--- config.mk ---
export PLATFORM = asap7
export DESIGN_NAME = point_add_double
export DESIGN_NICKNAME = d
export VERILOG_FILES = /design/src/rtl/ecc_pkg.sv /design/src/rtl/mod_inv.sv /design/src/rtl/point_add_double.sv
export SDC_FILE = /design/constraint.sdc
export NUM_CORES = 2
export LEC_CHECK = 0
export BUFFER_PORTS_ARGS = -buffer_cell BUFx2_ASAP7_75t_R
export CAP_MARGIN = 20
export CORE_UTILIZATION = 35
export CORNER = TC
export CTS_CLUSTER_DIAMETER = 50
export DETAILED_ROUTE_END_ITERATION = 10
export HOLD_SLACK_MARGIN = 15.0
export PLACE_DENSITY = 0.56
export SYNTH_ARGS = -nofsm -noshare
export SYNTH_HDL_FRONTEND = slang
export SYNTH_SLANG_ARGS = --single-unit
--- constraint.sdc ---
# times in ps, capacitances in fF
create_clock -name clk -period 3090 [get_ports clk]
set_input_delay 309 -clock clk [delete_from_list [all_inputs] [get_ports clk]]
set_output_delay 309 -clock clk [all_outputs]
set_load 1 [all_outputs]
--- src/rtl/ecc_pkg.sv ---
// Shared FSM state encoding and special-case codes for the elliptic-curve point unit.
package ecc_pkg;

    typedef logic [3:0] state_t;

    localparam state_t IDLE     = 4'd0;
    localparam state_t CLASSIFY = 4'd1;
    localparam state_t NUM      = 4'd2;
    localparam state_t DEN      = 4'd3;
    localparam state_t INV      = 4'd4;
    localparam state_t LAMBDA   = 4'd5;
    localparam state_t X3       = 4'd6;
    localparam state_t Y3       = 4'd7;
    localparam state_t FINISH   = 4'd8;

    typedef logic [2:0] case_t;

    localparam case_t CASE_ADD    = 3'd0;
    localparam case_t CASE_DOUBLE = 3'd1;
    localparam case_t CASE_RET_P  = 3'd2;
    localparam case_t CASE_RET_Q  = 3'd3;
    localparam case_t CASE_INF    = 3'd4;
    localparam case_t CASE_ERROR  = 3'd5;

endpackage

--- src/rtl/mod_inv.sv ---
// Modular inverse a^-1 mod p (p odd) by binary extended Euclid, one reduction step per cycle.
module mod_inv #(
    parameter int unsigned N = 16
) (
    input  logic         clk,
    input  logic         reset_n,
    input  logic         start,
    input  logic [N-1:0] a,
    input  logic [N-1:0] p,
    output logic         done,
    output logic [N-1:0] result
);

    logic         run_q;
    logic         done_q;
    logic [N-1:0] p_q;
    logic [N-1:0] u_q;
    logic [N-1:0] v_q;
    logic [N-1:0] s_q;
    logic [N-1:0] t_q;
    logic [N-1:0] result_q;
    logic         fin;
    logic [N-1:0] fin_val;

    function automatic logic [N-1:0] mod_sub(input logic [N-1:0] u, input logic [N-1:0] v,
                                             input logic [N-1:0] m);
        return (u >= v) ? (u - v) : (u - v + m);
    endfunction

    // x/2 mod m for odd m: add m first when x is odd so the shift is exact.
    function automatic logic [N-1:0] mod_half(input logic [N-1:0] x, input logic [N-1:0] m);
        logic [N:0] s;
        s = {1'b0, x} + (x[0] ? {1'b0, m} : '0);
        return N'(s >> 1);
    endfunction

    // Invariants: s*a == u and t*a == v (mod p). A zero operand yields 0 rather than hanging.
    always_comb begin
        fin     = 1'b1;
        fin_val = '0;
        if (u_q == N'(1)) begin
            fin_val = s_q;
        end else if (v_q == N'(1)) begin
            fin_val = t_q;
        end else if (u_q != '0) begin
            fin = 1'b0;
        end
    end

    always_ff @(posedge clk or negedge reset_n) begin
        if (!reset_n) begin
            run_q    <= 1'b0;
            done_q   <= 1'b0;
            p_q      <= '0;
            u_q      <= '0;
            v_q      <= '0;
            s_q      <= '0;
            t_q      <= '0;
            result_q <= '0;
        end else begin
            done_q <= 1'b0;
            if (!run_q) begin
                if (start) begin
                    run_q <= 1'b1;
                    p_q   <= p;
                    u_q   <= a;
                    v_q   <= p;
                    s_q   <= N'(1);
                    t_q   <= '0;
                end
            end else if (fin) begin
                run_q    <= 1'b0;
                done_q   <= 1'b1;
                result_q <= fin_val;
            end else if (!u_q[0]) begin
                u_q <= u_q >> 1;
                s_q <= mod_half(s_q, p_q);
            end else if (!v_q[0]) begin
                v_q <= v_q >> 1;
                t_q <= mod_half(t_q, p_q);
            end else if (u_q >= v_q) begin
                u_q <= (u_q - v_q) >> 1;
                s_q <= mod_half(mod_sub(s_q, t_q, p_q), p_q);
            end else begin
                v_q <= (v_q - u_q) >> 1;
                t_q <= mod_half(mod_sub(t_q, s_q, p_q), p_q);
            end
        end
    end

    assign done   = done_q;
    assign result = result_q;

endmodule

--- src/rtl/point_add_double.sv ---
// Affine point addition/doubling on y^2 = x^3 + a*x + b over GF(p), with one shared
// bit-serial modular multiplier and a mod_inv instance for the slope denominator.
module point_add_double
    import ecc_pkg::*;
#(
    parameter int unsigned N            = 16,
    parameter int unsigned CHECK_INPUTS = 1
) (
    input  logic         clk,
    input  logic         reset_n,
    input  logic         start,
    input  logic [N-1:0] p,
    input  logic [N-1:0] a,
    input  logic [N-1:0] x1,
    input  logic [N-1:0] y1,
    input  logic [N-1:0] x2,
    input  logic [N-1:0] y2,
    input  logic         inf1,
    input  logic         inf2,
    output logic [N-1:0] x3,
    output logic [N-1:0] y3,
    output logic         inf3,
    output logic         busy,
    output logic         done,
    output logic         error
);

    localparam int unsigned CntW = $clog2(N + 1);

    state_t       state_q;
    logic [N-1:0] p_q, a_q, x1_q, y1_q, x2_q, y2_q;
    logic         inf1_q, inf2_q;
    logic         dbl_q;
    logic [N-1:0] num_q, den_q, inv_q, lam_q;
    logic [N-1:0] x3_q, y3_q;
    logic         inf3_q, busy_q, done_q, error_q;
    logic         inv_start_q;
    logic         inv_done;
    logic [N-1:0] inv_result;
    case_t        cls;

    logic            mul_run_q;
    logic [CntW-1:0] mul_cnt_q;
    logic [N-1:0]    mul_acc_q, mul_u_q, mul_b_q;
    logic [N-1:0]    mul_op_u, mul_op_b, mul_res;
    logic            mul_load, mul_last;

    function automatic logic [N-1:0] mod_sub(input logic [N-1:0] u, input logic [N-1:0] v,
                                             input logic [N-1:0] m);
        return (u >= v) ? (u - v) : (u - v + m);
    endfunction

    // Operands below m, so the raw sum stays below 2m and one correction suffices.
    function automatic logic [N-1:0] mod_add(input logic [N-1:0] u, input logic [N-1:0] v,
                                             input logic [N-1:0] m);
        logic [N:0] s;
        s = {1'b0, u} + {1'b0, v};
        if (s >= {1'b0, m}) begin
            s = s - {1'b0, m};
        end
        return N'(s);
    endfunction

    always_comb begin
        cls = CASE_ADD;
        if (CHECK_INPUTS != 0 && (x1_q >= p_q || y1_q >= p_q || x2_q >= p_q || y2_q >= p_q ||
                                  a_q >= p_q)) begin
            cls = CASE_ERROR;
        end else if (inf1_q) begin
            cls = CASE_RET_Q;
        end else if (inf2_q) begin
            cls = CASE_RET_P;
        end else if (x1_q == x2_q) begin
            cls = (y1_q != y2_q || y1_q == '0) ? CASE_INF : CASE_DOUBLE;
        end
    end

    // Interleaved MSB-first step: acc = 2*acc + b_i*u (mod p).
    assign mul_res  = mod_add(mod_add(mul_acc_q, mul_acc_q, p_q),
                              mul_b_q[N-1] ? mul_u_q : '0, p_q);
    assign mul_last = mul_run_q && (mul_cnt_q == CntW'(1));
    assign mul_load = !mul_run_q && ((state_q == NUM && dbl_q) || state_q == LAMBDA ||
                                     state_q == X3 || state_q == Y3);

    always_comb begin
        mul_op_u = lam_q;
        mul_op_b = lam_q;
        case (state_q)
            NUM: begin
                mul_op_u = x1_q;
                mul_op_b = x1_q;
            end
            LAMBDA: begin
                mul_op_u = num_q;
                mul_op_b = inv_q;
            end
            Y3: mul_op_b = mod_sub(x1_q, x3_q, p_q);
            default: ;
        endcase
    end

    always_ff @(posedge clk or negedge reset_n) begin
        if (!reset_n) begin
            state_q     <= IDLE;
            p_q         <= '0;
            a_q         <= '0;
            x1_q        <= '0;
            y1_q        <= '0;
            x2_q        <= '0;
            y2_q        <= '0;
            inf1_q      <= 1'b0;
            inf2_q      <= 1'b0;
            dbl_q       <= 1'b0;
            num_q       <= '0;
            den_q       <= '0;
            inv_q       <= '0;
            lam_q       <= '0;
            x3_q        <= '0;
            y3_q        <= '0;
            inf3_q      <= 1'b0;
            busy_q      <= 1'b0;
            done_q      <= 1'b0;
            error_q     <= 1'b0;
            inv_start_q <= 1'b0;
            mul_run_q   <= 1'b0;
            mul_cnt_q   <= '0;
            mul_acc_q   <= '0;
            mul_u_q     <= '0;
            mul_b_q     <= '0;
        end else begin
            done_q      <= 1'b0;
            inv_start_q <= 1'b0;

            if (mul_run_q) begin
                mul_acc_q <= mul_res;
                mul_b_q   <= mul_b_q << 1;
                mul_cnt_q <= mul_cnt_q - CntW'(1);
                if (mul_last) begin
                    mul_run_q <= 1'b0;
                end
            end else if (mul_load) begin
                mul_run_q <= 1'b1;
                mul_u_q   <= mul_op_u;
                mul_b_q   <= mul_op_b;
                mul_acc_q <= '0;
                mul_cnt_q <= CntW'(N);
            end

            case (state_q)
                IDLE: begin
                    if (start) begin
                        p_q     <= p;
                        a_q     <= a;
                        x1_q    <= x1;
                        y1_q    <= y1;
                        x2_q    <= x2;
                        y2_q    <= y2;
                        inf1_q  <= inf1;
                        inf2_q  <= inf2;
                        busy_q  <= 1'b1;
                        state_q <= CLASSIFY;
                    end
                end
                CLASSIFY: begin
                    dbl_q   <= (cls == CASE_DOUBLE);
                    x3_q    <= '0;
                    y3_q    <= '0;
                    inf3_q  <= 1'b0;
                    error_q <= 1'b0;
                    state_q <= FINISH;
                    case (cls)
                        CASE_ERROR: error_q <= 1'b1;
                        CASE_RET_Q: begin
                            inf3_q <= inf2_q;
                            x3_q   <= inf2_q ? '0 : x2_q;
                            y3_q   <= inf2_q ? '0 : y2_q;
                        end
                        CASE_RET_P: begin
                            x3_q <= x1_q;
                            y3_q <= y1_q;
                        end
                        CASE_INF: inf3_q <= 1'b1;
                        default:  state_q <= NUM;
                    endcase
                end
                NUM: begin
                    if (!dbl_q) begin
                        num_q   <= mod_sub(y2_q, y1_q, p_q);
                        state_q <= DEN;
                    end else if (mul_last) begin
                        // 3*x1^2 + a
                        num_q   <= mod_add(mod_add(mod_add(mul_res, mul_res, p_q), mul_res, p_q),
                                           a_q, p_q);
                        state_q <= DEN;
                    end
                end
                DEN: begin
                    den_q       <= dbl_q ? mod_add(y1_q, y1_q, p_q) : mod_sub(x2_q, x1_q, p_q);
                    inv_start_q <= 1'b1;
                    state_q     <= INV;
                end
                INV: begin
                    if (inv_done) begin
                        inv_q   <= inv_result;
                        state_q <= LAMBDA;
                    end
                end
                LAMBDA: begin
                    if (mul_last) begin
                        lam_q   <= mul_res;
                        state_q <= X3;
                    end
                end
                X3: begin
                    if (mul_last) begin
                        x3_q    <= mod_sub(mod_sub(mul_res, x1_q, p_q), x2_q, p_q);
                        state_q <= Y3;
                    end
                end
                Y3: begin
                    if (mul_last) begin
                        y3_q    <= mod_sub(mul_res, y1_q, p_q);
                        state_q <= FINISH;
                    end
                end
                FINISH: begin
                    done_q  <= 1'b1;
                    busy_q  <= 1'b0;
                    state_q <= IDLE;
                end
                default: state_q <= IDLE;
            endcase
        end
    end

    mod_inv #(
        .N(N)
    ) u_mod_inv (
        .clk    (clk),
        .reset_n(reset_n),
        .start  (inv_start_q),
        .a      (den_q),
        .p      (p_q),
        .done   (inv_done),
        .result (inv_result)
    );

    assign x3    = x3_q;
    assign y3    = y3_q;
    assign inf3  = inf3_q;
    assign busy  = busy_q;
    assign done  = done_q;
    assign error = error_q;

endmodule

### Word level (Yosys, flattened, before mapping)

Index checks and enable logic that the tools add are counted.
W data, S select, Z words.

* bitwise operators: 2
* equal/unequal tests: 30
* reduce and logical (&&, ||, !) cells: 36
* order comparisons: 20
* add/sub/neg operators: 35
* mux-type cells: 101

Operators by type and width (count)
* $mux W16: 62
* $sub A16 B16 Y16: 16
* $ge A16 B16 Y1: 14
* $pmux W16 S2: 5
* $add A16 B16 Y16: 8
* $add A16 B16 Y17: 6
* $ge A17 B16 Y1: 6
* $add A16 B17 Y17: 4
* $pmux W16 S3: 1
* $eq A16 B1 Y1 const B: 2
* $mux W4: 8
* $pmux W4 S8: 1
* $reduce_and A2 Y1: 11
* $eq A16 B16 Y1: 1
* $eq A4 B3 Y1 const B: 4
* $logic_not A16 Y1: 1
* $ne A16 B16 Y1: 1
* $reduce_bool A16 Y1: 1
* $mux W1: 15
* $mux W3: 5
* $ne A2 B2 Y1 const B: 6
* $ne A3 B3 Y1 const B: 4
* $mux W5: 2
* $reduce_bool A2 Y1: 5
* 19 further kinds: 35

* word-level logic and storage cells: 260
* output and inout port bits: 36
* register bits after elaboration: 356

### Longest topological paths before layout

* depth in word-level cells: 23
* depth in mapped cells: 77

### By module

Synthesis repeated with hierarchy kept, for this count alone.

* cells, all modules: 6227
* area, all modules: 773.717 µm²

Modules (own cells, without submodules)
* point_add_double: instances 1, cells an instance 4153, area each 525.186 µm², sequential area each 97.803 µm²
* mod_inv: instances 1, cells an instance 2074, area each 248.531 µm², sequential area each 37.150 µm²

### Least setup slack after synthesis

Ideal clock, no wire load.

* path type: register -> register
* start: register p_q[3]
* end: register x3_q[15], in the netlist x3[15]
* arrival: 2262.5 ps
* path buffers: 9
* path slack: 808.3 ps
* stages on the path, launching flop included: 76
* library setup time: 19.2 ps
* required time: 3070.8 ps
* cell sequence: DFFASRHQNx1 -> BUFx4f -> XNOR2x2 -> NAND2x2 -> AO21x2 -> AOI211x1 -> OR3x1 -> AO21x1 -> BUFx2 -> BUFx2 -> NAND2x1 -> OA21x2 -> FAx1 -> NOR3x1 -> OA31x2 -> AO211x2 -> BUFx4f -> AOI211x1 -> [40 not listed] -> MAJx2 -> MAJx2 -> MAJx2 -> MAJx2 -> MAJx2 -> MAJx2 -> MAJx2 -> MAJx2 -> MAJx2 -> MAJx2 -> XNOR2x2 -> INVx1 -> OR3x1 -> OA21x2 -> NAND2x1 -> OA211x2 -> AO21x1 -> AO21x1

* longest elaborated chain between the ends: 13
* elaborated cells on any way between the ends: 30
* classes of those cells: add/sub: 7; order compare: 9; eq/ne: 2; mux: 8; reduce/logical: 4

Ends and longest elaborated chain
* start, declared: RTL line point_add_double.sv:31 `logic [N-1:0] p_q, a_q, x1_q, y1_q, x2_q, y2_q;`
* start signal, assigned: RTL line point_add_double.sv:152 `p_q <= p;`
* $sub A16 B16 Y16 / $ge A17 B16 Y1 (equally long branches): RTL line point_add_double.sv:59, point_add_double.sv:58
* $mux W16: RTL line point_add_double.sv:58 `if (s >= {1'b0, m}) begin`
* $add A16 B16 Y17: RTL line point_add_double.sv:57 `s = {1'b0, u} + {1'b0, v};`
* $sub A16 B16 Y16 / $ge A17 B16 Y1 (equally long branches): RTL line point_add_double.sv:59, point_add_double.sv:58
* $mux W16: RTL line point_add_double.sv:58
* $sub A16 B16 Y16: RTL line point_add_double.sv:50 `return (u >= v) ? (u - v) : (u - v + m);`
* $add A16 B16 Y16: RTL line point_add_double.sv:50
* $mux W16: RTL line point_add_double.sv:50
* $sub A16 B16 Y16: RTL line point_add_double.sv:50
* $add A16 B16 Y16: RTL line point_add_double.sv:50
* $mux W16: RTL line point_add_double.sv:50
* $mux W16: RTL line point_add_double.sv:215 `if (mul_last) begin`
* $pmux W16 S2 *: RTL line point_add_double.sv:149 `case (state_q)`
* end signal, assigned: RTL line point_add_double.sv:175 `x3_q <= inf2_q ? '0 : x2_q;`
* end signal, assigned: RTL line point_add_double.sv:179 `x3_q <= x1_q;`
* end signal, assigned: RTL line point_add_double.sv:216 `x3_q <= mod_sub(mod_sub(mul_res, x1_q, p_q), x2_q, p_q);`
* end, declared: RTL line point_add_double.sv:35 `logic [N-1:0] x3_q, y3_q;`

Every way passes the cells marked *; elsewhere a longest branch is shown, timed or not. The select of a mux whose other input is x is not followed.
A chain may end at the register's enable or synchronous reset.

### Worst setup path after layout

* start: register p_q[4]
* end: register x3_q[15], in the netlist x3[15]

Same word-level chain as after synthesis.

==> results.txt <==
status: complete, no violations
Mapped Cells: 5,510
port bufs: 136
#FFs+latches synth: 356
Tmin final: 2556 ps
Clk Latency, worst-skew pair: 98 ps
vias per cell: 8.94
GRT overflow: 0
Setup crit end kind: flip-flop
Synth Warn #: 1
simple-gate share of the synthesized area: 20.1%
Adder-Cell Fraction of Synth Area: 12.7%
Antenna Nets Post-Route: 0
PostCTS Resize Cnt: 0
CP Data Arrival Time: 2624 ps
Max transition margin: 15.9%
slowest CP cell: DFFASRHQNx1
Syn Area/Cell: 0.127 um2
fraction of registers with async set/reset: 100%
RSZ-0062 raised after global routing: no
WL final: 21.7 mm
Core Box Area: 0.00199 mm2
TritonRoute pass-1 iters: 5
largest family of logic cells by synthesized area: compound AO/OA/AOI/OAI gates
First DRT Iteration DRCs: 1,497
number of top-level pins: 137
full die area: 0.00218 mm2
TNS Setup: 0 ps
Slew Limit Fails: 0
Die Ht: 46.7 um
Clock Skews: 16.5 ps
critical path launch point type: flip-flop
Most used DFF post-synth: DFFASRHQNx1
total number of vias: 54,800
DRC viols: 0
initial core utilization: 35.1%
wire per inst: 3.54 um
placed insts: 6,089
Finished Core Util: 36.6%
Final period util: 82.7%
Hold-fix buffers, CTS: 0
largest net degree at the start of global routing: 87
Final Hold Vio Count: 0
share of layout cells above drive strength 1: 42.3%
setup bufs post-CTS: 0
Max Clk Rate: 391 MHz
Area Growth Syn to Fin: 4.10%
Cell Rows: 165
CP Class: flip-flop to flip-flop
Root Driver: BUFx16f
post-synthesis compound-gate area fraction: 25.2%
Die X: 46.7 um
synthesized cell area: 698 um2
CP peak stage delay: 118 ps
first-pass GRT wire length: 30.5 mm
CTS tree: done
worst slew pin tran: 269 ps
Sink Count: 356
Crit path top cell by count: MAJx2
Global Route Usage Sum: 11.5%
Critical Path Fanout Max: 25
Seq/Total Area, Yosys: 19.3%
max_cap viols: 0
Post-Layout Cell Count: 6,135
gpl congestion: 0.624
Num CTS Buffers: 25
ant diodes: 0
H-tree depth: 1
synth unique cells: 58
nets: 5,909
worst-case clock buffer depth: 3
worst min path class: flip-flop to flip-flop
HPWL Detailed: 16.5 mm
vias in the first global route: 46,400
endpoints failing setup: 0
WP data required: 3158 ps
xor and xnor area share after synthesis: 15.9%
clock slew at reported path FFs: 18 ps
-- cell usage after synthesis, types with 5 or more instances --
cell           n  area share (%)
OA22x2        15            0.31
AND4x1        64            0.94
FAx1         105             3.1
AOI221x1      15            0.44
AO22x1        29            0.55
OR3x1        178             2.2
AO221x1       77             1.6
DFFASRHQNx1  356              19
NOR3x1        30            0.69
XOR2x2        66             1.5
AOI211x1      43             1.1
OR4x1         37            0.54
BUFx3         15            0.19
AND3x1       178             2.2
OA21x2       242             3.5
AOI22x1       12            0.25
AND5x1        18            0.30
AO211x2       26            0.87
BUFx2        374             3.9
XNOR2x2      620              14
NAND3x1       25            0.57
AOI21x1      142             2.4
AND2x2       245             3.1
AO21x1       522             6.5
OAI22x1       22            0.46
INVx1        384             2.4
NOR2x1       285             3.6
OAI21x1      104             1.7
OA211x2      214             3.6
MAJx2        510             9.6
BUFx4f         5           0.084
AO31x2        19            0.64
OR2x2        150             1.9
BUFx6f         7            0.15
AO32x1        20            0.33
OR5x1          7            0.12
NAND2x1      289             3.6
OA31x2        17            0.53
-- cells by family (layout without fill, tap and decap cells) --
family                     count (synthesis)  count (layout)
DFF                                      356             356
other                                      1             356
buffers and inverters                    790             647
AOI/OAI and AO/OA                       1537            1537
and+or+nand+nor                         1521            1521
adders and majority gates                615             615
xor gates and xnor gates                 690             690
-- placed cells by master, fill, tap and decap left out, drive strengths merged, types with 15 or more instances in the layout --
master,instances
OA22,15
NOR3,30
MAJ,510
XNOR2,624
AO22,29
AND4,65
AO211,26
OA211,214
OA31,17
OR2,150
XOR2,66
AO32,20
OR4,37
AND2,248
AO221,78
AOI211,43
INV,399
NAND2,291
OAI21,104
OA21,242
TIEHI,356
AOI21,142
DFFASRHQN,356
AO21,526
NOR2,286
AOI221,15
OR3,180
BUF,242
OAI22,22
AND3,181
AND5,21
AO31,19
FA,105
NAND3,25
-- path summary, 6_finish.rpt --
| kind | startpoint | to | slack, ps | cells after the start |
|---|---|---|---|---|
| setup / recovery | p_q[4] | x3[15] | 534 | 67 |
| setup reg to reg | p_q[4] | x3[15] | 534 | 67 |
| hold / removal | y3[4] | y3[4] | 56 | 1 |
| hold reg to reg | y3[4] | y3[4] | 56 | 1 |
| min in group asynchronous | reset_n | u_mod_inv.s_q[0] | 220 | 1 |
| max in group asynchronous | reset_n | num_q[10] | 2618 | 3 |
-- layout make-up --
cell class | count | area (um2)
clock buffer | 30 | 11.3
clock inverter | 16 | 3.12
fill | 9683 | 1260
inverter | 389 | 17.2
multi-input combinational | 4363 | 516
sequential | 356 | 135
tap | 413 | 12.0
tie | 356 | 15.6
timing repair buffer | 212 | 16.8
-- critical path, delay by kind of cell, from the launching register on --
kind / cells / cell delay (ps)
xor gates and xnor gates: 3 / 116
DFF: 1 / 118
buffers and inverters: 8 / 215
and+or+nand+nor: 12 / 403
adders and majority gates: 34 / 1296
AOI/OAI and AO/OA: 10 / 323
-- per-stage QoR --
step                hold WS [ps]  setup WS (ps)  instance area (um2)
finish                      56.4            534                  727
detailed placement          57.5            585                  712
floorplan                   54.1            808                  713
CTS                         57.2            578                  727
global placement            57.3            591                  712
global route                58.8            486                  727
-- metal layers --
| layer | global-route usage, % | wire length (um) |
|---|---|---|
| M7 | 0 | 0 |
| M6 | 0 | 4 |
| M5 | 1.95 | 556 |
| M4 | 2.52 | 2180 |
| M3 | 24.0 | 10700 |
| M2 | 27.5 | 8250 |
Power is left out: the tool's default activity adds up to more than one toggle a clock period on the data nets, which glitch-free logic cannot reach.
